File: config.mk
export PLATFORM = asap7
export DESIGN_NAME = uart_tx_arbiter_flat
export DESIGN_NICKNAME = d
export VERILOG_FILES = /design/src/rtl/uart_tx_arbiter_if.sv /design/src/rtl/uart_tx_arbiter.sv /design/src/flat_wrapper.sv
export SDC_FILE = /design/constraint.sdc
export NUM_CORES = 1
export LEC_CHECK = 0
export BUFFER_PORTS_ARGS = -buffer_cell BUFx2_ASAP7_75t_R
export CORE_ASPECT_RATIO = 0.8
export CORE_MARGIN = 1.2
export CORE_UTILIZATION = 52
export CORNER = TC
export CTS_CLUSTER_DIAMETER = 25
export DETAILED_ROUTE_END_ITERATION = 10
export GPL_TIMING_DRIVEN = 0
export PLACE_DENSITY = 0.81
export SETUP_SLACK_MARGIN = 30.0
export SLEW_MARGIN = 25
export SYNTH_ARGS = -nofsm -noshare
export SYNTH_HDL_FRONTEND = slang
export SYNTH_SLANG_ARGS = --single-unit
File: constraint.sdc
# times in ps, capacitances in fF
create_clock -name CLK_125MHZ_FPGA -period 280 [get_ports CLK_125MHZ_FPGA]
set_input_delay 56 -clock CLK_125MHZ_FPGA [delete_from_list [all_inputs] [get_ports CLK_125MHZ_FPGA]]
set_output_delay 56 -clock CLK_125MHZ_FPGA [all_outputs]
set_load 10 [all_outputs]
File: src/rtl/uart_tx_arbiter_if.sv
// uart_tx_arbiter_if: requester byte ports and the uart_core data_in handshake.
interface uart_tx_arbiter_if #(parameter int NUM_REQ = 4);
  logic [NUM_REQ*8-1:0] req_data;
  logic [NUM_REQ-1:0] req_valid;
  logic [NUM_REQ-1:0] req_ready;
  logic [7:0] tx_data;
  logic tx_valid;
  logic tx_ready;
  logic [$clog2(NUM_REQ)-1:0] grant_id;
  logic busy;
  modport master (output req_data, req_valid, tx_ready, input req_ready, tx_data, tx_valid, grant_id, busy);
  modport slave (input req_data, req_valid, tx_ready, output req_ready, tx_data, tx_valid, grant_id, busy);
endinterface

File: src/rtl/uart_tx_arbiter.sv
// uart_tx_arbiter: round-robin byte arbiter with a one-entry buffer feeding uart_core data_in.
// Define UART_ARB_BURST_EN to let one grant carry up to BURST_LEN bytes; otherwise one byte per grant.
module uart_tx_arbiter #(
  parameter int NUM_REQ = 4,
  parameter int BURST_LEN = 8
) (
  input logic CLK_125MHZ_FPGA,
  input logic rst,
  uart_tx_arbiter_if.slave bus
);
  localparam int IW = $clog2(NUM_REQ);
  if (NUM_REQ < 2 || NUM_REQ > 8 || BURST_LEN < 1 || BURST_LEN > 255) begin : g_param_err
    $error("uart_tx_arbiter: parameter out of range");
  end
`ifdef UART_ARB_BURST_EN
  localparam logic [7:0] burst_max = 8'(BURST_LEN);
`else
  localparam logic [7:0] burst_max = 8'd1;
`endif
  typedef enum logic {IDLE, GRANT} state_t;
  state_t state, state_nxt;
  logic [IW-1:0] owner, rr_ptr, pick, idx;
  logic [7:0] cnt, buf_data;
  logic [7:0] req_byte [NUM_REQ];
  logic buf_valid, take, accept, done;
  for (genvar i = 0; i < NUM_REQ; i++) begin : g_byte
    assign req_byte[i] = bus.req_data[8*i +: 8];
  end
  // lowest offset from rr_ptr+1 wins, so the search runs from the far end down
  always_comb begin
    pick = rr_ptr;
    idx = '0;
    for (int k = NUM_REQ - 1; k >= 0; k--) begin
      idx = IW'((int'(rr_ptr) + 1 + k) % NUM_REQ);
      if (bus.req_valid[idx]) pick = idx;
    end
  end
  assign take = state == GRANT && (!buf_valid || bus.tx_ready);
  assign accept = take && bus.req_valid[owner];
  assign done = !bus.req_valid[owner] || (accept && cnt + 8'd1 == burst_max);
  assign bus.req_ready = take ? NUM_REQ'(1) << owner : '0;
  assign bus.tx_valid = buf_valid;
  assign bus.tx_data = buf_data;
  assign bus.grant_id = owner;
  assign bus.busy = state == GRANT || buf_valid;
  always_ff @(posedge CLK_125MHZ_FPGA) begin
    state <= rst ? IDLE : state_nxt;
  end
  always_comb begin
    state_nxt = state;
    state_nxt = state == IDLE ? (|bus.req_valid ? GRANT : IDLE) : (done ? IDLE : GRANT);
  end
  always_ff @(posedge CLK_125MHZ_FPGA) begin
    if (rst) begin
      owner <= '0;
      rr_ptr <= IW'(NUM_REQ - 1);
      cnt <= '0;
      buf_valid <= 1'b0;
      buf_data <= '0;
    end else begin
      if (accept) begin
        buf_valid <= 1'b1;
        buf_data <= req_byte[owner];
      end else if (bus.tx_ready) begin
        buf_valid <= 1'b0;
      end
      if (state == IDLE && |bus.req_valid) begin
        owner <= pick;
        cnt <= '0;
      end else if (accept) begin
        cnt <= cnt + 8'd1;
      end
      if (state == GRANT && done) rr_ptr <= owner;
    end
  end
endmodule

File: src/flat_wrapper.sv
// flat-port wrapper written by rule: the top's interface ports become plain ports
module uart_tx_arbiter_flat 
#(
  parameter int NUM_REQ = 4,
  parameter int BURST_LEN = 8
)
  (CLK_125MHZ_FPGA, rst, bus_req_data, bus_req_valid, bus_tx_ready, bus_req_ready, bus_tx_data, bus_tx_valid, bus_grant_id, bus_busy);
  uart_tx_arbiter_if #(.NUM_REQ(NUM_REQ)) bus_i ();
  input logic CLK_125MHZ_FPGA;
  input logic rst;
  input wire logic [$bits(bus_i.req_data)-1:0] bus_req_data;
  input wire logic [$bits(bus_i.req_valid)-1:0] bus_req_valid;
  input wire logic [$bits(bus_i.tx_ready)-1:0] bus_tx_ready;
  output wire logic [$bits(bus_i.req_ready)-1:0] bus_req_ready;
  output wire logic [$bits(bus_i.tx_data)-1:0] bus_tx_data;
  output wire logic [$bits(bus_i.tx_valid)-1:0] bus_tx_valid;
  output wire logic [$bits(bus_i.grant_id)-1:0] bus_grant_id;
  output wire logic [$bits(bus_i.busy)-1:0] bus_busy;
  assign bus_i.req_data = bus_req_data;
  assign bus_i.req_valid = bus_req_valid;
  assign bus_i.tx_ready = bus_tx_ready;
  assign bus_req_ready = bus_i.req_ready;
  assign bus_tx_data = bus_i.tx_data;
  assign bus_tx_valid = bus_i.tx_valid;
  assign bus_grant_id = bus_i.grant_id;
  assign bus_busy = bus_i.busy;
  uart_tx_arbiter #(.NUM_REQ(NUM_REQ), .BURST_LEN(BURST_LEN)) u_core (.CLK_125MHZ_FPGA(CLK_125MHZ_FPGA), .rst(rst), .bus(bus_i));
endmodule
File: asap7_excerpts/config.mk
# Excerpt of asap7/config.mk
# The design's config.mk overrides what is set with ?=.
export DONT_USE_CELLS          = *x1p*_ASAP7* *xp*_ASAP7*
export DONT_USE_CELLS          += SDF* ICG*
export MIN_ROUTING_LAYER       ?= M2
export MIN_CLK_ROUTING_LAYER   ?= M4
export MAX_ROUTING_LAYER       ?= M7
File: asap7_excerpts/tech.lef
# Excerpt of asap7/lef/asap7_tech_1x_201209.lef
LAYER M2
  TYPE ROUTING ;
  DIRECTION HORIZONTAL ;
  WIDTH 0.018 ;
  PITCH 0.045 0.036 ;
END M2
LAYER M3
  TYPE ROUTING ;
  DIRECTION VERTICAL ;
  PITCH 0.036 ;
  WIDTH 0.018 ;
END M3
LAYER M4
  TYPE ROUTING ;
  DIRECTION HORIZONTAL ;
  PITCH 0.048 ;
  WIDTH 0.024 ;
END M4
LAYER M5
  TYPE ROUTING ;
  DIRECTION VERTICAL ;
  PITCH 0.048 ;
  WIDTH 0.024 ;
END M5
LAYER M6
  TYPE ROUTING ;
  DIRECTION HORIZONTAL ;
  PITCH 0.064 ;
  WIDTH 0.032 ;
END M6
LAYER M7
  TYPE ROUTING ;
  DIRECTION VERTICAL ;
  PITCH 0.064 ;
  WIDTH 0.032 ;
  TYPE ROUTING ;
  DIRECTION VERTICAL ;
END M7
# Excerpt of asap7/lef/asap7sc7p5t_28_R_1x_220121a.lef
SITE asap7sc7p5t
  CLASS CORE ;
  SIZE 0.054 BY 0.270 ;
END asap7sc7p5t
File: asap7_excerpts/setRC.tcl
# Excerpt of asap7/setRC.tcl
# kohm/um and fF/um, for estimates until the routed wires are extracted.
set_layer_rc -layer M2 -resistance 4.62311E-02 -capacitance 1.84542E-01
set_layer_rc -layer M3 -resistance 3.63251E-02 -capacitance 1.53955E-01
set_layer_rc -layer M4 -resistance 2.03083E-02 -capacitance 1.89434E-01
set_layer_rc -layer M5 -resistance 1.93005E-02 -capacitance 1.71593E-01
set_layer_rc -layer M6 -resistance 1.18619E-02 -capacitance 1.76146E-01
set_layer_rc -layer M7 -resistance 1.25311E-02 -capacitance 1.47030E-01
set_wire_rc -signal -resistance 3.23151E-02 -capacitance 1.73323E-01
set_wire_rc -clock -resistance 5.13971E-02 -capacitance 1.44549E-01
File: asap7_excerpts/cells.lib
/* An excerpt, not the whole library; the values are those that the flow read. Cells: for some kinds
   of gate, the type with the most instances after synthesis of run 1. It also covers part of the
   worst setup path after layout of run 1. Delay tables are given for some arcs of that path, cut to
   the rows and columns near its slews and loads. Further tables are examples, with their first few
   index points only. All files have the units and conditions of the first. Everything else is left
   out. */
/* asap7/lib/NLDM/asap7sc7p5t_INVBUF_RVT_TT_nldm_220122.lib.gz */
library (asap7sc7p5t_INVBUF_RVT_TT_nldm_211120) {
  delay_model : table_lookup;
  capacitive_load_unit (1,ff);
  leakage_power_unit : "1pW";
  time_unit : "1ps";
  voltage_unit : "1V";
  nom_temperature : 25;
  nom_voltage : 0.7;
  operating_conditions (PVT_0P7V_25C) {
    process : 1;
    temperature : 25;
    voltage : 0.7;
  }
  lu_table_template (delay_template_7x7_x1) {
    variable_1 : input_net_transition;
    variable_2 : total_output_net_capacitance;
  }
  cell (BUFx12_ASAP7_75t_R) {
    area : 0.23328;
    pin (Y) {
      direction : output;
      function : "A";
      timing () {
        related_pin : "A";
        timing_sense : positive_unate;
        timing_type : combinational;
        cell_fall (delay_template_7x7_x1) {
          index_1 ("20, 40");
          index_2 ("5.76, 11.52");
          values ( \
            "29.1456, 31.9539", \
            "36.3429, 39.1342" \
          );
        }
      }
    }
    pin (A) {
      direction : input;
      capacitance : 1.20393;
    }
  }
  cell (BUFx12f_ASAP7_75t_R) {
    area : 0.26244;
    pin (Y) {
      direction : output;
      function : "A";
      timing () {
        related_pin : "A";
        timing_sense : positive_unate;
        timing_type : combinational;
        cell_fall (delay_template_7x7_x1) {
          index_1 ("10, 20, 40");
          index_2 ("5.76, 11.52");
          values ( \
            "18.1214, 20.4883", \
            "21.6225, 23.9807", \
            "27.5888, 30.0249" \
          );
        }
      }
    }
    pin (A) {
      direction : input;
      capacitance : 2.34288;
    }
  }
  cell (BUFx6f_ASAP7_75t_R) {
    area : 0.1458;
    pin (Y) {
      direction : output;
      function : "A";
      timing () {
        related_pin : "A";
        timing_sense : positive_unate;
        timing_type : combinational;
        cell_rise (delay_template_7x7_x1) {
          index_1 ("5, 10, 20");
          index_2 ("5.76, 11.52");
          values ( \
            "17.1104, 21.3629", \
            "18.8364, 23.095", \
            "22.1322, 26.3731" \
          );
        }
      }
    }
    pin (A) {
      direction : input;
      capacitance : 1.20287;
    }
  }
  cell (INVx1_ASAP7_75t_R) {
    area : 0.04374;
    leakage_power () {
      value : 51.1588;
    }
    pin (Y) {
      direction : output;
      function : "!A";
    }
    pin (A) {
      direction : input;
      capacitance : 0.619928;
    }
  }
  cell (INVx3_ASAP7_75t_R) {
    area : 0.0729;
    pin (Y) {
      direction : output;
      function : "!A";
      timing () {
        related_pin : "A";
        timing_sense : negative_unate;
        timing_type : combinational;
        cell_rise (delay_template_7x7_x1) {
          index_1 ("10, 20, 40");
          index_2 ("1.44, 2.88");
          values ( \
            "7.34111, 9.49277", \
            "9.74644, 12.6132", \
            "12.9711, 17.0825" \
          );
        }
      }
    }
    pin (A) {
      direction : input;
      capacitance : 1.76686;
    }
  }
}
/* asap7/lib/NLDM/asap7sc7p5t_OA_RVT_TT_nldm_211120.lib.gz */
library (asap7sc7p5t_OA_RVT_TT_nldm_211120) {
  cell (OA211x2_ASAP7_75t_R) {
    area : 0.11664;
    leakage_power () {
      value : 158.446;
    }
    pin (Y) {
      direction : output;
      function : "(A1 * B * C) + (A2 * B * C)";
    }
    pin (A1) {
      direction : input;
      capacitance : 0.488092;
    }
    pin (A2) {
      direction : input;
      capacitance : 0.516908;
    }
    pin (B) {
      direction : input;
      capacitance : 0.393812;
    }
    pin (C) {
      direction : input;
      capacitance : 0.404454;
    }
  }
}
/* asap7/lib/NLDM/asap7sc7p5t_SEQ_RVT_TT_nldm_220123.lib */
library (asap7sc7p5t_SEQ_RVT_TT_nldm_220123) {
  lu_table_template (delay_template_7x7) {
    variable_1 : input_net_transition;
    variable_2 : total_output_net_capacitance;
  }
  power_lut_template (passive_power_template_7x1) {
    variable_1 : input_transition_time;
  }
  cell (DFFHQNx1_ASAP7_75t_R) {
    area : 0.2916;
    leakage_power () {
      value : 229.737;
    }
    pin (QN) {
      direction : output;
      function : "IQN";
      timing () {
        related_pin : "CLK";
        timing_sense : non_unate;
        timing_type : rising_edge;
        cell_fall (delay_template_7x7) {
          index_1 ("10, 20, 40");
          index_2 ("1.44, 2.88, 5.76");
          values ( \
            "52.3665, 60.6831, 73.1098", \
            "55.6394, 63.9543, 76.3841", \
            "61.2689, 69.5821, 82.014" \
          );
        }
      }
    }
    pin (CLK) {
      direction : input;
      capacitance : 0.474736;
      internal_power () {
        when : "(!D * !QN)";
        fall_power (passive_power_template_7x1) {
          index_1 ("5, 10");
          values ( \
            "0.573837, 0.570405" \
          );
        }
      }
    }
    pin (D) {
      direction : input;
      capacitance : 0.558822;
    }
    ff (IQN,IQNN) {
      clocked_on : "CLK";
      next_state : "!D";
    }
  }
}
/* asap7/lib/NLDM/asap7sc7p5t_SIMPLE_RVT_TT_nldm_211120.lib.gz */
library (asap7sc7p5t_SIMPLE_RVT_TT_nldm_211120) {
  lu_table_template (delay_template_7x7_x1) {
    variable_1 : input_net_transition;
    variable_2 : total_output_net_capacitance;
  }
  cell (NAND2x1_ASAP7_75t_R) {
    area : 0.08748;
    leakage_power () {
      value : 91.2355;
    }
    pin (Y) {
      direction : output;
      function : "(!A) + (!B)";
    }
    pin (A) {
      direction : input;
      capacitance : 0.990183;
    }
    pin (B) {
      direction : input;
      capacitance : 0.990331;
    }
  }
  cell (OR4x1_ASAP7_75t_R) {
    area : 0.10206;
    pin (Y) {
      direction : output;
      function : "(A) + (B) + (C) + (D)";
      timing () {
        related_pin : "A";
        timing_sense : positive_unate;
        timing_type : combinational;
        cell_fall (delay_template_7x7_x1) {
          index_1 ("5, 10");
          index_2 ("0.72, 1.44, 2.88, 5.76");
          values ( \
            "31.7586, 35.8419, 42.4204, 53.4668", \
            "32.5444, 36.6141, 43.2247, 54.2586" \
          );
        }
      }
    }
    pin (A) {
      direction : input;
      capacitance : 0.596175;
    }
    pin (B) {
      direction : input;
      capacitance : 0.551855;
    }
    pin (C) {
      direction : input;
      capacitance : 0.547777;
    }
    pin (D) {
      direction : input;
      capacitance : 0.567232;
    }
  }
}
Word-level counts from Yosys, hierarchy flattened
Index checks and enable logic that the tools add are counted.

storage, ports and cells
  register bits after elaboration = 22

cells by class
  add/sub/neg operators = 5
  order comparisons = 6
  equal/unequal tests = 1
  shift-type cells = 1
  mux-type cells = 23
  bitwise gates (word level) = 2
  reductions and logical operators = 13

operators by type and width
  cell                                                        number
  binary-select mux 8 bit (select 2 bit)                      1
  2-to-1 mux 8 bit                                            2
  less-than comparator 2 x 3 -> 1 bit, second input constant  5
  binary-select mux 1 bit (select 2 bit)                      5
  2-to-1 mux 1 bit                                            10
  adder 8 x 1 -> 8 bit, second input constant                 1
  == test 8 x 1 -> 1 bit, second input constant               1
  2-to-1 mux 2 bit                                            4
  logical AND 1 bit                                           5
  adder 2 x 1 -> 2 bit, second input constant                 2
  adder 2 bit, second input constant                          2
  2-to-1 mux 4 bit                                            1
  OR reduction 4 bit                                          1
  << shifter 1 x 2 -> 4 bit, first input constant             1
  >= comparator 3 bit, second input constant                  1
  logical OR 1 bit                                            3
  inverter 2 -> 3 bit                                         1
  zero test 1 bit                                             2
  nonzero test 2 bit                                          1
  OR reduction 2 bit                                          1
  inverter 1 bit                                              1

Logic depth before layout (Yosys ltp)
Gate-level depths: netlist of run 1.

  depth after elaboration = 8
  mapped depth = 8
  mapped depth without buffers = 5

Worst setup path before layout of run 1
OpenSTA, ideal clock, no wires.

  path type = register to register
  start point = reg u_core.owner[0] (netlist: u_core.bus.grant_id[0])
  end point = reg u_core.cnt[7]
  setup time = 20.5 ps
  arrival time = 273.1 ps
  data required time = 259.5 ps
  path slack = -13.6 ps
  cell stages (with the launch flop) = 7
  period minus slack after synthesis = 293.6 ps
  path through = DFFHQNx1 INVx2 AOI211x1 OR4x2 BUFx6f NAND2x2 AND4x2

between the ends
  longest elaborated chain between the ends = 3

ends and longest elaborated chain
  what                                    line                   text
  from (decl)                             uart_tx_arbiter.sv:22  logic [IW-1:0] owner, rr_ptr, pick, idx;
  from (signal assigned)                  uart_tx_arbiter.sv:68  owner <= pick;
  binary-select mux 1 bit (select 2 bit)  uart_tx_arbiter.sv:39  assign accept = take && bus.req_valid[owner];
  2-to-1 mux 1 bit (implied by the code)  uart_tx_arbiter.sv:39
  logical AND 1 bit                       uart_tx_arbiter.sv:39
  to (signal assigned)                    uart_tx_arbiter.sv:71  cnt <= cnt + 8'd1;
  to (decl)                               uart_tx_arbiter.sv:23  logic [7:0] cnt, buf_data;

No other way between the ends. The select of a mux whose other input is x is not followed.
A chain may end at the register's enable or synchronous reset.

Worst setup path in the final report of run 1
  start point = reg u_core.owner[0] (netlist: u_core.bus.grant_id[0])
  end point = out bus_req_ready[3]

between the ends
  longest elaborated chain between the ends = 2

ends and longest elaborated chain
  what                       line                   text
  << shifter 1 x 2 -> 4 bit  uart_tx_arbiter.sv:41  assign bus.req_ready = take ? NUM_REQ'(1) << owner : '0;
  2-to-1 mux 4 bit           uart_tx_arbiter.sv:41
  to (decl)                  flat_wrapper.sv:14     output wire logic [$bits(bus_i.req_ready)-1:0] bus_req_ready;

No other way between the ends.

Use of the excerpt's cells after synthesis of run 1
cells by type
  cell type         number  area of all instances (µm²)
  INVx1             34      1.487
  OA211x2           32      3.732
  DFFHQNx1          22      6.415
  NAND2x1           22      1.925
  BUFx12f           3       0.787
  OR4x1             3       0.306
  BUFx6f            1       0.146
  other types (24)  75      8.209
  all cells         192     23.007

Cell delays on the worst setup path of the routed design of run 1
Extracted parasitics: loads include the wires, and delays are computed at the effective capacitance, not at the whole load.

start of the path
  path type = register to output
  launch clock arrival = 48.7 ps

arcs
  cell type  arc      edges       input wire delay (ps)  slew at the input (ps)  fanout  output load (fF)  cell delay (ps)
  DFFHQNx1   CLK->QN  rise->fall  0.0                    38.5                    2       1.90              63.5
  BUFx12     A->Y     fall->fall  0.1                    28.7                    2       4.20              31.4
  BUFx12f    A->Y     fall->fall  0.6                    10.9                    3       3.01              17.2
  OR4x1      A->Y     fall->fall  0.5                    6.9                     1       1.93              38.3
  INVx3      A->Y     fall->rise  0.2                    23.1                    1       1.32              10.0
  BUFx6f     A->Y     rise->rise  0.1                    10.6                    1       10.25             21.7

end of the path
  arrival time = 233.5 ps
  data required time = 224.0 ps
  path slack = -9.5 ps

==> metrics.md, run 1 <==
| Metric | Value |
|---|---|
| Gate Count Post-Synth | 192 |
| Status | finished, violations left |
| Max Cap Viol | 0 |
| Vias/cell | 6.63 |
| DRC viols | 0 |
| Clock Latency Late Sink | 50 ps |
| Tot GR Track Use | 8.53% |
| WL M4 | 73 µm |
| Gpl congestion | 0.536 |
| Critical path peak fanout | 3 |
| Final hold viol count | 0 |
| Reg-to-Reg End | u_core.bus.tx_data[6] |
| Seq/Total Area, Yosys | 27.9% |
| Final setup violation count | 4 |
| WL M3 | 240 µm |
| Final hold slack | 11.8 ps |
| Max-Slew Margin vs Limit | 80.9% |
| Placeable core region | 41.6 µm² |
| Fillers | 217 |
| Power per cell area | 12,500 mW/mm² |
| Wire per inst | 1.82 µm |
| Row count | 21 |
| Syn Area/Cell | 0.120 µm² |
| Failing checks | setup timing |
| Reg-to-reg startpoint | u_core.bus.grant_id[0] |
| P&R area growth vs syn | 39.4% |
| Die height | 8.35 µm |
| Post-route ant nets | 0 |
| Crit path kind | register to primary output |
| Wl on M2 | 216 µm |
| Worst-Margin Slew | 61.2 ps |
| Pint | 239 µW |
| Combinational family with the most area after synthesis | compound AO/OA/AOI/OAI gates |
| Synth unique cells | 31 |
| R2R depth | 9 |
| P_leak | 32.0 nW |
| XOR/XNOR Fraction of Synth Area | 0.697% |
| Root buffer cell | BUFx2 |
| M2 Usage GRT | 19.0% |
| Die ar. | 82.1 µm² |
| Tmin final | 289 ps |
| I/O pins | 55 |
| Iter 0 DRT Violations | 35 |
| Synthesized net count | 231 |
| CTS Buffer Depth | 2 |
| Final nets | 312 |
| Htree depth | 1 |
| Global-route wire length before repair | 895 µm |
| Compound-gate portion of the synthesized area | 35.4% |
| Diodes inserted | 0 |
| # port buffers | 54 |
| CTS Sinks | 22 |
| Reg clk slew, reported paths | 39 ps |
| Grt peak-use layer | M2 |
| Skew final | 4.11 ps |
| Clock power frac | 11.7% |
| DIE WIDTH | 9.84 µm |
| Share of layout cells above drive strength 1 | 56.3% |
| Simple-Gate Fraction of Synth Area | 22.7% |
| Adder-Cell Fraction of Synth Area | 0% |
| Worst setup margin | -9.49 ps |
| RSZ-0062 raised after global routing | true |
| Final wirelength | 570 µm |
| Switching share of power | 40.3% |
| CTS tree | done |
| Critical Path Start | u_core.bus.grant_id[0] |
| CP endpoint | bus_req_ready[3] |
| DP HPWL | 412 µm |
| Critical Path AT | 233 ps |
| Vias | 2,082 |
| M4 usage | 3.85% |
| Fin. max-slew vios | 0 |
| Initial Util | 55.3% |
| Crit path launch type | register |
| Fin util | 77.0% |
| Largest net degree at the start of global routing | 13 |
| Routing usage on M3 | 15.6% |
| Max frequency | 3.45 GHz |
| CTS Buf Count | 3 |
| Drt pass-1 iters | 2 |
| Peak supply drop | 0.00386 V |
| Total grt overflow | 0 |
| #FFs+latches synth | 22 |
| Yosys warnings | 1 |
| Flop pwr share | 29.3% |
| Crit path capture type | primary output |
| Post-Syn Area | 23.0 µm² |
| Vias in the first global route | 1,951 |
| Tcrit/Tclk final | 103% |
| Combinational group share of total power | 59.0% |
| Worst hold-check path type | input pin to register |
| Reg2Reg Setup Slack | -8 ps |
| Sw Pwr | 161 µW |
| Critical Path RT | 224 ps |
-- cell families (layout without fill, tap and decap cells) --
group / count (synthesis) / in the layout
AOI/OAI and AO/OA: 66 / 66
and+or+nand+nor: 56 / 56
buffers and inverters: 47 / 127
DFF: 22 / 22
xor gates and xnor gates: 1 / 1
-- worst min-delay path by stage --
stage / startpoint / to / slack [ps] / cells past startpoint
2_1_floorplan: rst / u_core.bus.grant_id[1] / 52 / 1
3_5_place_dp: rst / u_core.bus.grant_id[1] / 71 / 2
3_3_place_gp: rst / u_core.bus.grant_id[1] / 72 / 2
5_1_grt: rst / u_core.bus.grant_id[1] / 10 / 2
4_1_cts: rst / u_core.bus.grant_id[1] / 11 / 2
6_report: rst / u_core.bus.grant_id[1] / 12 / 2
-- cell usage in the layout (no fill, tap or decap), drive strengths merged --
master and n:
NOR2 5, AO211 4, OAI21 14, AO22 1
AND3 7, BUF 92, AND4 3, AOI211 3
AO21 5, OR5 1, XNOR2 1, INV 35
DFFHQN 22, AO32 1, AND5 1, AOI21 2
OA21 4, AND2 5, NAND2 23, OR2 3
OR4 4, OA211 32, OR3 4
-- routing by layer --
| metal | vias up | part of all wire (%) |
|---|---|---|
| M7 | - | 0 |
| M6 | 0 | 0 |
| M5 | 0 | 7.0 |
| M4 | 39 | 13 |
| M3 | 152 | 42 |
| M2 | 1064 | 38 |
| M1 | 827 | - |
-- cell usage after synthesis --
| cell | instances | area share, % |
|---|---|---|
| AND3x1 | 6 | 2.3 |
| INVx1 | 34 | 6.5 |
| BUFx6f | 1 | 0.63 |
| OR4x2 | 1 | 0.51 |
| AND2x2 | 4 | 1.5 |
| BUFx2 | 8 | 2.5 |
| AND4x1 | 2 | 0.89 |
| XNOR2x2 | 1 | 0.70 |
| OR3x1 | 4 | 1.5 |
| NAND2x1 | 22 | 8.4 |
| AO21x1 | 5 | 1.9 |
| NAND2x2 | 1 | 0.63 |
| INVx2 | 1 | 0.25 |
| AOI211x1 | 3 | 2.3 |
| AND4x2 | 1 | 0.51 |
| AND3x2 | 1 | 0.44 |
| AO32x1 | 1 | 0.51 |
| AO211x2 | 4 | 4.1 |
| OR4x1 | 3 | 1.3 |
| OA21x2 | 4 | 1.8 |
| AND5x1 | 1 | 0.51 |
| AOI21x1 | 2 | 1.0 |
| OR2x2 | 3 | 1.1 |
| OR5x1 | 1 | 0.51 |
| OAI21x1 | 14 | 7.1 |
| AND2x4 | 1 | 0.63 |
| NOR2x1 | 5 | 1.9 |
| AO22x1 | 1 | 0.57 |
| OA211x2 | 32 | 16 |
| DFFHQNx1 | 22 | 28 |
| BUFx12f | 3 | 3.4 |
-- worst max-delay path: stages (launching register included) --
cell and delay [ps]:
DFFHQNx1 63, BUFx12 31, BUFx12f 17, OR4x1 38, INVx3 10, BUFx6f 22
-- through the flow --
stage               power, mW  setup WS [ps]  area, µm²  std cells  setup TNS (ps)
floorplan               0.287           5.34       23.4        192               0
finish                  0.401          -9.49       32.1        314           -21.4
CTS                     0.396          -8.38       31.7        312           -15.5
global route            0.413          -17.3       32.1        314           -67.7
global placement        0.322          -4.44       28.6        288           -7.76
detailed placement      0.323          -5.64       28.6        288           -9.31
-- final cells by class --
cell class	count	area, µm²	share of cell area [%]
sequential	22	6.42	20.0
timing repair buffer	76	6.60	20.6
inverter	35	1.60	5.00
clock buffer	4	0.335	1.05
buffer	12	1.84	5.73
multi-input combinational	123	14.1	43.8
tap	42	1.22	3.82
-- power groups by stage --
stage                     clock network [mW]  registers (mW)  logic [mW]
after detailed placement                   0           0.124       0.199
after floorplan                            0           0.123       0.164
final                                 0.0469           0.118       0.236
after global placement                     0           0.124       0.198
after CTS                             0.0467           0.118       0.232
after global routing                  0.0495           0.118       0.245
-- sequential cells by signal (all words and copies together), names as in the netlist --
name,count
u_core.cnt,8
u_core.bus.grant_id,2
u_core.bus.tx_valid,1
u_core.rr_ptr,2
u_core.state,1
u_core.bus.tx_data,8
-- repair_timing --
item	4_1_cts	5_1_grt
hold buffers	0	0
pin swaps	8	1
setup endpoints to repair	26	27
cloned	0	1
gates resized for setup	32	4
setup buffers	20	1
hold endpoints to repair	0	0
Note: power is estimated with default switching activity, not from simulation.
==> run 2: changes to the inputs <==
- CORE_UTILIZATION: 52 -> 56
- PLACE_DENSITY: 0.81 -> 0.86
- RECOVER_POWER: not set -> 50
- clock period: 280 -> 370 ps (I/O delays scaled with it)
==> run 2 against run 1 <==
Net effect: power shrank 32%; highest routed layer unchanged; die area down 5.3%; global-route usage down 0.56 points; wire length fell by 13%; first-iteration DRC count fell by 37%; sequential power decreased by 24%; via count decreased by 6.3%; the run now ends clean; sequential share of layout area rose by 2.6 points; sequential cell count unchanged; setup slack better by 45 ps.
==> metrics.md, run 2 (synthesized netlist as in run 1, its figures left out) <==
| Metric | Value |
|---|---|
| Status | complete, no violations |
| Wire per inst | 1.69 µm |
| Crit path buf inv count | 4 |
| DRC viols | 0 |
| DIE WIDTH | 9.57 µm |
| Critical path peak fanout | 10 |
| CTS Buf Count | 3 |
| Largest net degree at the start of global routing | 13 |
| Critical Path Start | u_core.bus.grant_id[0] |
| CTS Buffer Depth | 2 |
| Die height | 8.13 µm |
| Reg-to-reg startpoint | u_core.bus.grant_id[0] |
| Reg2Reg Setup Slack | 36 ps |
| Tot GR Track Use | 7.97% |
| Root buffer cell | BUFx2 |
| Placeable core region | 38.2 µm² |
| Slowest-stage cell, CP | DFFHQNx1 |
| CTS Sinks | 22 |
| Crit path kind | register to register |
| Tcrit/Tclk final | 90.4% |
| Row count | 20 |
| Crit path capture type | register |
| Max frequency | 2.99 GHz |
| WP depth | 8 |
| DP HPWL | 406 µm |
| Leading cell type in the layout, fill and taps excluded | BUFx2 |
| Post-route ant nets | 0 |
| Peak supply drop | 0.00347 V |
| Crit path cell chain | BUFx2 -> INVx1 -> AO211x2 -> AND3x2 -> BUFx2 -> BUFx2 -> OAI21x1 -> OA211x2 |
| Gpl congestion | 0.502 |
| Reg clk slew, reported paths | 40 ps |
| Htree depth | 1 |
| Crit path launch type | register |
| Layout Cell Area excl Fill | 28.5 µm² |
| CP endpoint | u_core.bus.tx_data[6] |
| Power per cell area | 9570 mW/mm² |
| # port buffers | 54 |
| Commonest cells after routing, fill and taps aside | BUFx2 (66), INVx1 (35), OA211x2 (32), NAND2x1 (22), DFFHQNx1 (21) |
| Diodes inserted | 0 |
| Max-Slew Margin vs Limit | 80.9% |
| Share of layout cells above drive strength 1 | 50.4% |
| I/O pins | 55 |
| Final setup violation count | 0 |
| Reg-to-Reg End | u_core.bus.tx_data[6] |
| Initial Util | 60.2% |
| DP Area | 28.1 µm² |
| RSZ-0062 raised after global routing | false |
| Wl on M2 | 197 µm |
| CTS tree | done |
| Skew final | 4.79 ps |
| Tmin final | 334 ps |
| Clock Latency Late Sink | 49 ps |
| Final hold viol count | 0 |
| Worst-Margin Slew | 61.2 ps |
| Vias in the first global route | 1,843 |
| Final wirelength | 497 µm |
| Max Cap Viol | 0 |
| Die ar. | 77.8 µm² |
| TNS Setup | 0 ps |
| Worst hold-check path type | input pin to register |
| WL M3 | 212 µm |
| CP dominant cell by count | BUFx2 |
| Global-route wire length before repair | 807 µm |
| Iter 0 DRT Violations | 22 |
| Fin. max-slew vios | 0 |
| CP delay by family, top | buffers and inverters |
| Drt pass-1 iters | 3 |
| P_leak | 24.7 nW |
| Critical Path RT | 418 ps |
| Vias/cell | 6.63 |
| Critical Path AT | 383 ps |
| Largest stage delay, worst path | 70 ps |
| WL M4 | 52 µm |
| Total grt overflow | 0 |
| P&R area growth vs syn | 23.7% |
| R2R depth | 8 |
| Vias | 1,950 |
| Final nets | 294 |
| Post-CTS Hold Buffers | 0 |
run 2: cell count changes in the layout (fill, tap and decap cells not counted), sizes merged:
cell  before  now
BUF       92   74
run 2: layer usage:
layer  track usage, %  part of all wire (%)
M6                  0                     0
M4               2.89                    10
M5               3.60                   6.8
M2               18.4                    40
M3               14.2                    43
M7                  0                     0
run 2: final cells by class:
type / instances / area (µm²)
Buffer: 12 / 1.15
Clock buffer: 4 / 0.335
Fill cell: 223 / 9.74
Inverter: 35 / 1.53
Multi-Input combinational cell: 123 / 13.5
Sequential cell: 22 / 6.43
Tap cell: 40 / 1.17
Timing Repair Buffer: 58 / 4.32
run 2: metrics by stage:
step                      hold WS [ps]  std cells  setup slack (ps)  total power, mW  utilization [%]
final                             28.9        294              35.7            0.272             74.5
after CTS                         29.0        291              34.0            0.275             74.7
after floorplan                   69.7        192              76.4            0.215                -
after global placement            75.4        286              81.4            0.241             73.6
after detailed placement          75.3        286              79.4            0.242             73.6
after global routing              27.9        294              24.3            0.280             74.5
run 2: timing repair:
action,in CTS,in global routing
endpoints found under the setup margin,1,2
resized for setup,1,3
setup buffers,1,3
gates cloned,0,0
run 2: where the power goes:
group,switching [mW],internal [mW]
Clock,0.0221,0.0133
Sequential,0.00526,0.0848
Combinational,0.0869,0.0599
Total,0.114,0.158
run 2: worst min-delay path by stage:
stage	start	endpoint	cells after the start
after floorplan	rst	u_core.bus.grant_id[1]	1
after global placement	u_core.bus.tx_data[7]	u_core.bus.tx_data[7]	2
after detailed placement	u_core.bus.tx_data[7]	u_core.bus.tx_data[7]	2
after CTS	rst	u_core.bus.grant_id[1]	2
after global routing	rst	u_core.bus.grant_id[1]	2
final	rst	u_core.bus.grant_id[1]	2
==> run 3: changes to the inputs <==
- CORE_ASPECT_RATIO: 0.8 -> 1.5
- CORE_UTILIZATION: 56 -> 52
- PLACE_DENSITY: 0.86 -> 0.81
==> run 3 against run 2 <==
Net effect: sequential share of layout area is 0.30 points lower; count of clock-buffer cells in the layout did not move; critical path type unchanged; power decreased by 0.66%; wire length rose by 1.0%; sequential cell count unchanged; fmax is 0.51% higher.
==> metrics.md, run 3 (synthesized netlist as in run 1, its figures left out) <==
| Metric | Value |
|---|---|
| Reg clk slew, reported paths | 39 ps |
| Final setup violation count | 0 |
| Crit path kind | register to register |
| Switching share of power | 42.2% |
| CP delay by family, top | buffers and inverters |
| Peak supply drop | 0.00342 V |
| P_leak | 24.2 nW |
| Slowest-stage cell, CP | DFFHQNx1 |
| Final hold viol count | 0 |
| Largest stage delay, worst path | 69 ps |
| P&R area growth vs syn | 25.1% |
| CTS Buf Count | 3 |
| Die ar. | 82.6 µm² |
| DIE WIDTH | 7.83 µm |
| I/O pins | 55 |
| Critical Path Start | u_core.bus.grant_id[0] |
| Root buffer cell | BUFx2 |
| Max frequency | 3.01 GHz |
| Worst setup margin | 37.4 ps |
| Commonest cells after routing, fill and taps aside | BUFx2 (67), INVx1 (35), OA211x2 (32), NAND2x1 (22), DFFHQNx1 (22) |
| Share of layout cells above drive strength 1 | 49.8% |
| Gpl congestion | 0.474 |
| WHS Path Cells | 2 |
| Placeable core region | 41.9 µm² |
| Fin. max-slew vios | 0 |
| Diodes inserted | 0 |
| R2R depth | 8 |
| Tot GR Track Use | 7.39% |
| Tcrit/Tclk final | 89.9% |
| Vias | 1,904 |
| WP depth | 8 |
| RSZ-0062 raised after global routing | false |
| CTS Sinks | 22 |
| Crit path buf inv count | 4 |
| Pint | 156 µW |
| Htree depth | 1 |
| Clock power frac | 13.1% |
| Combinational group share of total power | 53.7% |
| Row count | 29 |
| Final nets | 293 |
| Max-Slew Margin vs Limit | 79.8% |
| DP HPWL | 400 µm |
| Vias in the first global route | 1,813 |
| Post-route ant nets | 0 |
| Final wirelength | 502 µm |
| Crit path launch type | register |
| Global-route wire length before repair | 792 µm |
| Vias/cell | 6.12 |
| Critical Path AT | 385 ps |
| Hold Startpoint | rst |
| Worst-Margin Slew | 64.7 ps |
| Total grt overflow | 0 |
| Post-CTS Hold Buffers | 0 |
| TNS Setup | 0 ps |
| Flop pwr share | 33.2% |
| Crit path capture type | register |
| Wire per inst | 1.61 µm |
| Crit path cell chain | BUFx2 -> INVx1 -> AO211x2 -> AND3x2 -> BUFx2 -> BUFx2 -> OAI21x1 -> OA211x2 |
| Initial Util | 55.0% |
| Die height | 10.5 µm |
| Worst hold-check path type | input pin to register |
| CTS Buffer Depth | 2 |
| Skew final | 3.58 ps |
| Max Cap Viol | 0 |
| Largest net degree at the start of global routing | 13 |
| CP dominant cell by count | BUFx2 |
| Reg-to-reg startpoint | u_core.bus.grant_id[0] |
| Iter 0 DRT Violations | 20 |
| Status | complete, no violations |
| Critical path peak fanout | 10 |
| DRC viols | 0 |
| Drt pass-1 iters | 3 |
| Sw Pwr | 114 µW |
| CTS tree | done |
| Worst slack at placement | 80.7 ps |
| Critical Path RT | 422 ps |
| Power per cell area | 9400 mW/mm² |
| Leading cell type in the layout, fill and taps excluded | BUFx2 |
| Final Power | 270 µW |
| # port buffers | 54 |
| Tmin final | 333 ps |
| Clock Latency Late Sink | 48 ps |
run 3: cell types whose count changed in the layout (fill, tap and decap cells not counted):
cell      before  now
DFFHQNx1      21   22
BUFx2         66   67
BUFx6f         1    0
DFFHQNx2       1    0
BUFx4f         2    1
run 3: metrics by stage:
step | hold slack [ps] | util [%] | area, µm² | cells
4_1_cts | 27.7 | 69.5 | 29.1 | 309
5_1_grt | 26.1 | 68.8 | 28.8 | 311
3_5_place_dp | 75.7 | 68.4 | 28.6 | 304
6_report | 28.7 | 68.8 | 28.8 | 311
3_3_place_gp | 75.3 | 68.4 | 28.6 | 304
2_1_floorplan | 69.7 | - | 23.0 | 192
run 3: cell type report:
| cell class | instances | area, µm² |
|---|---|---|
| Buffer | 12 | 1.08 |
| Clock buffer | 4 | 0.335 |
| Fill cell | 266 | 13.1 |
| Inverter | 35 | 1.53 |
| Multi-Input combinational cell | 123 | 13.5 |
| Sequential cell | 22 | 6.42 |
| Tap cell | 58 | 1.69 |
| Timing Repair Buffer | 57 | 4.20 |
run 3: final timing paths:
check | to | slack [ps]
setup reg to reg | u_core.bus.tx_data[6] | 37
hold / removal | u_core.bus.grant_id[1] | 29
hold reg to reg | u_core.bus.tx_data[0] | 75
setup / recovery | u_core.bus.tx_data[6] | 37
run 3: repair_timing:
| item | 4_1_cts | 5_1_grt |
|---|---|---|
| setup buffers | 1 | 2 |
| endpoints found under the setup margin | 1 | 2 |
| resized for setup | 1 | 1 |
run 3: power groups by stage:
stage               combinational (mW)  sequential [mW]  clock, mW
floorplan                        0.122           0.0932          0
global placement                 0.148           0.0937          0
detailed placement               0.148           0.0938          0
CTS                              0.150           0.0902     0.0359
global route                     0.151           0.0903     0.0382
finish                           0.145           0.0898     0.0355
run 3: per-layer routing:
metal | track usage [%] | vias up | wire [µm]
M6 | 0 | 0 | 0
M1 | - | 789 | -
M3 | 14.5 | 99 | 238
M2 | 15.5 | 984 | 186
M5 | 4.30 | 0 | 41
M4 | 1.54 | 32 | 36
M7 | 0 | - | 0
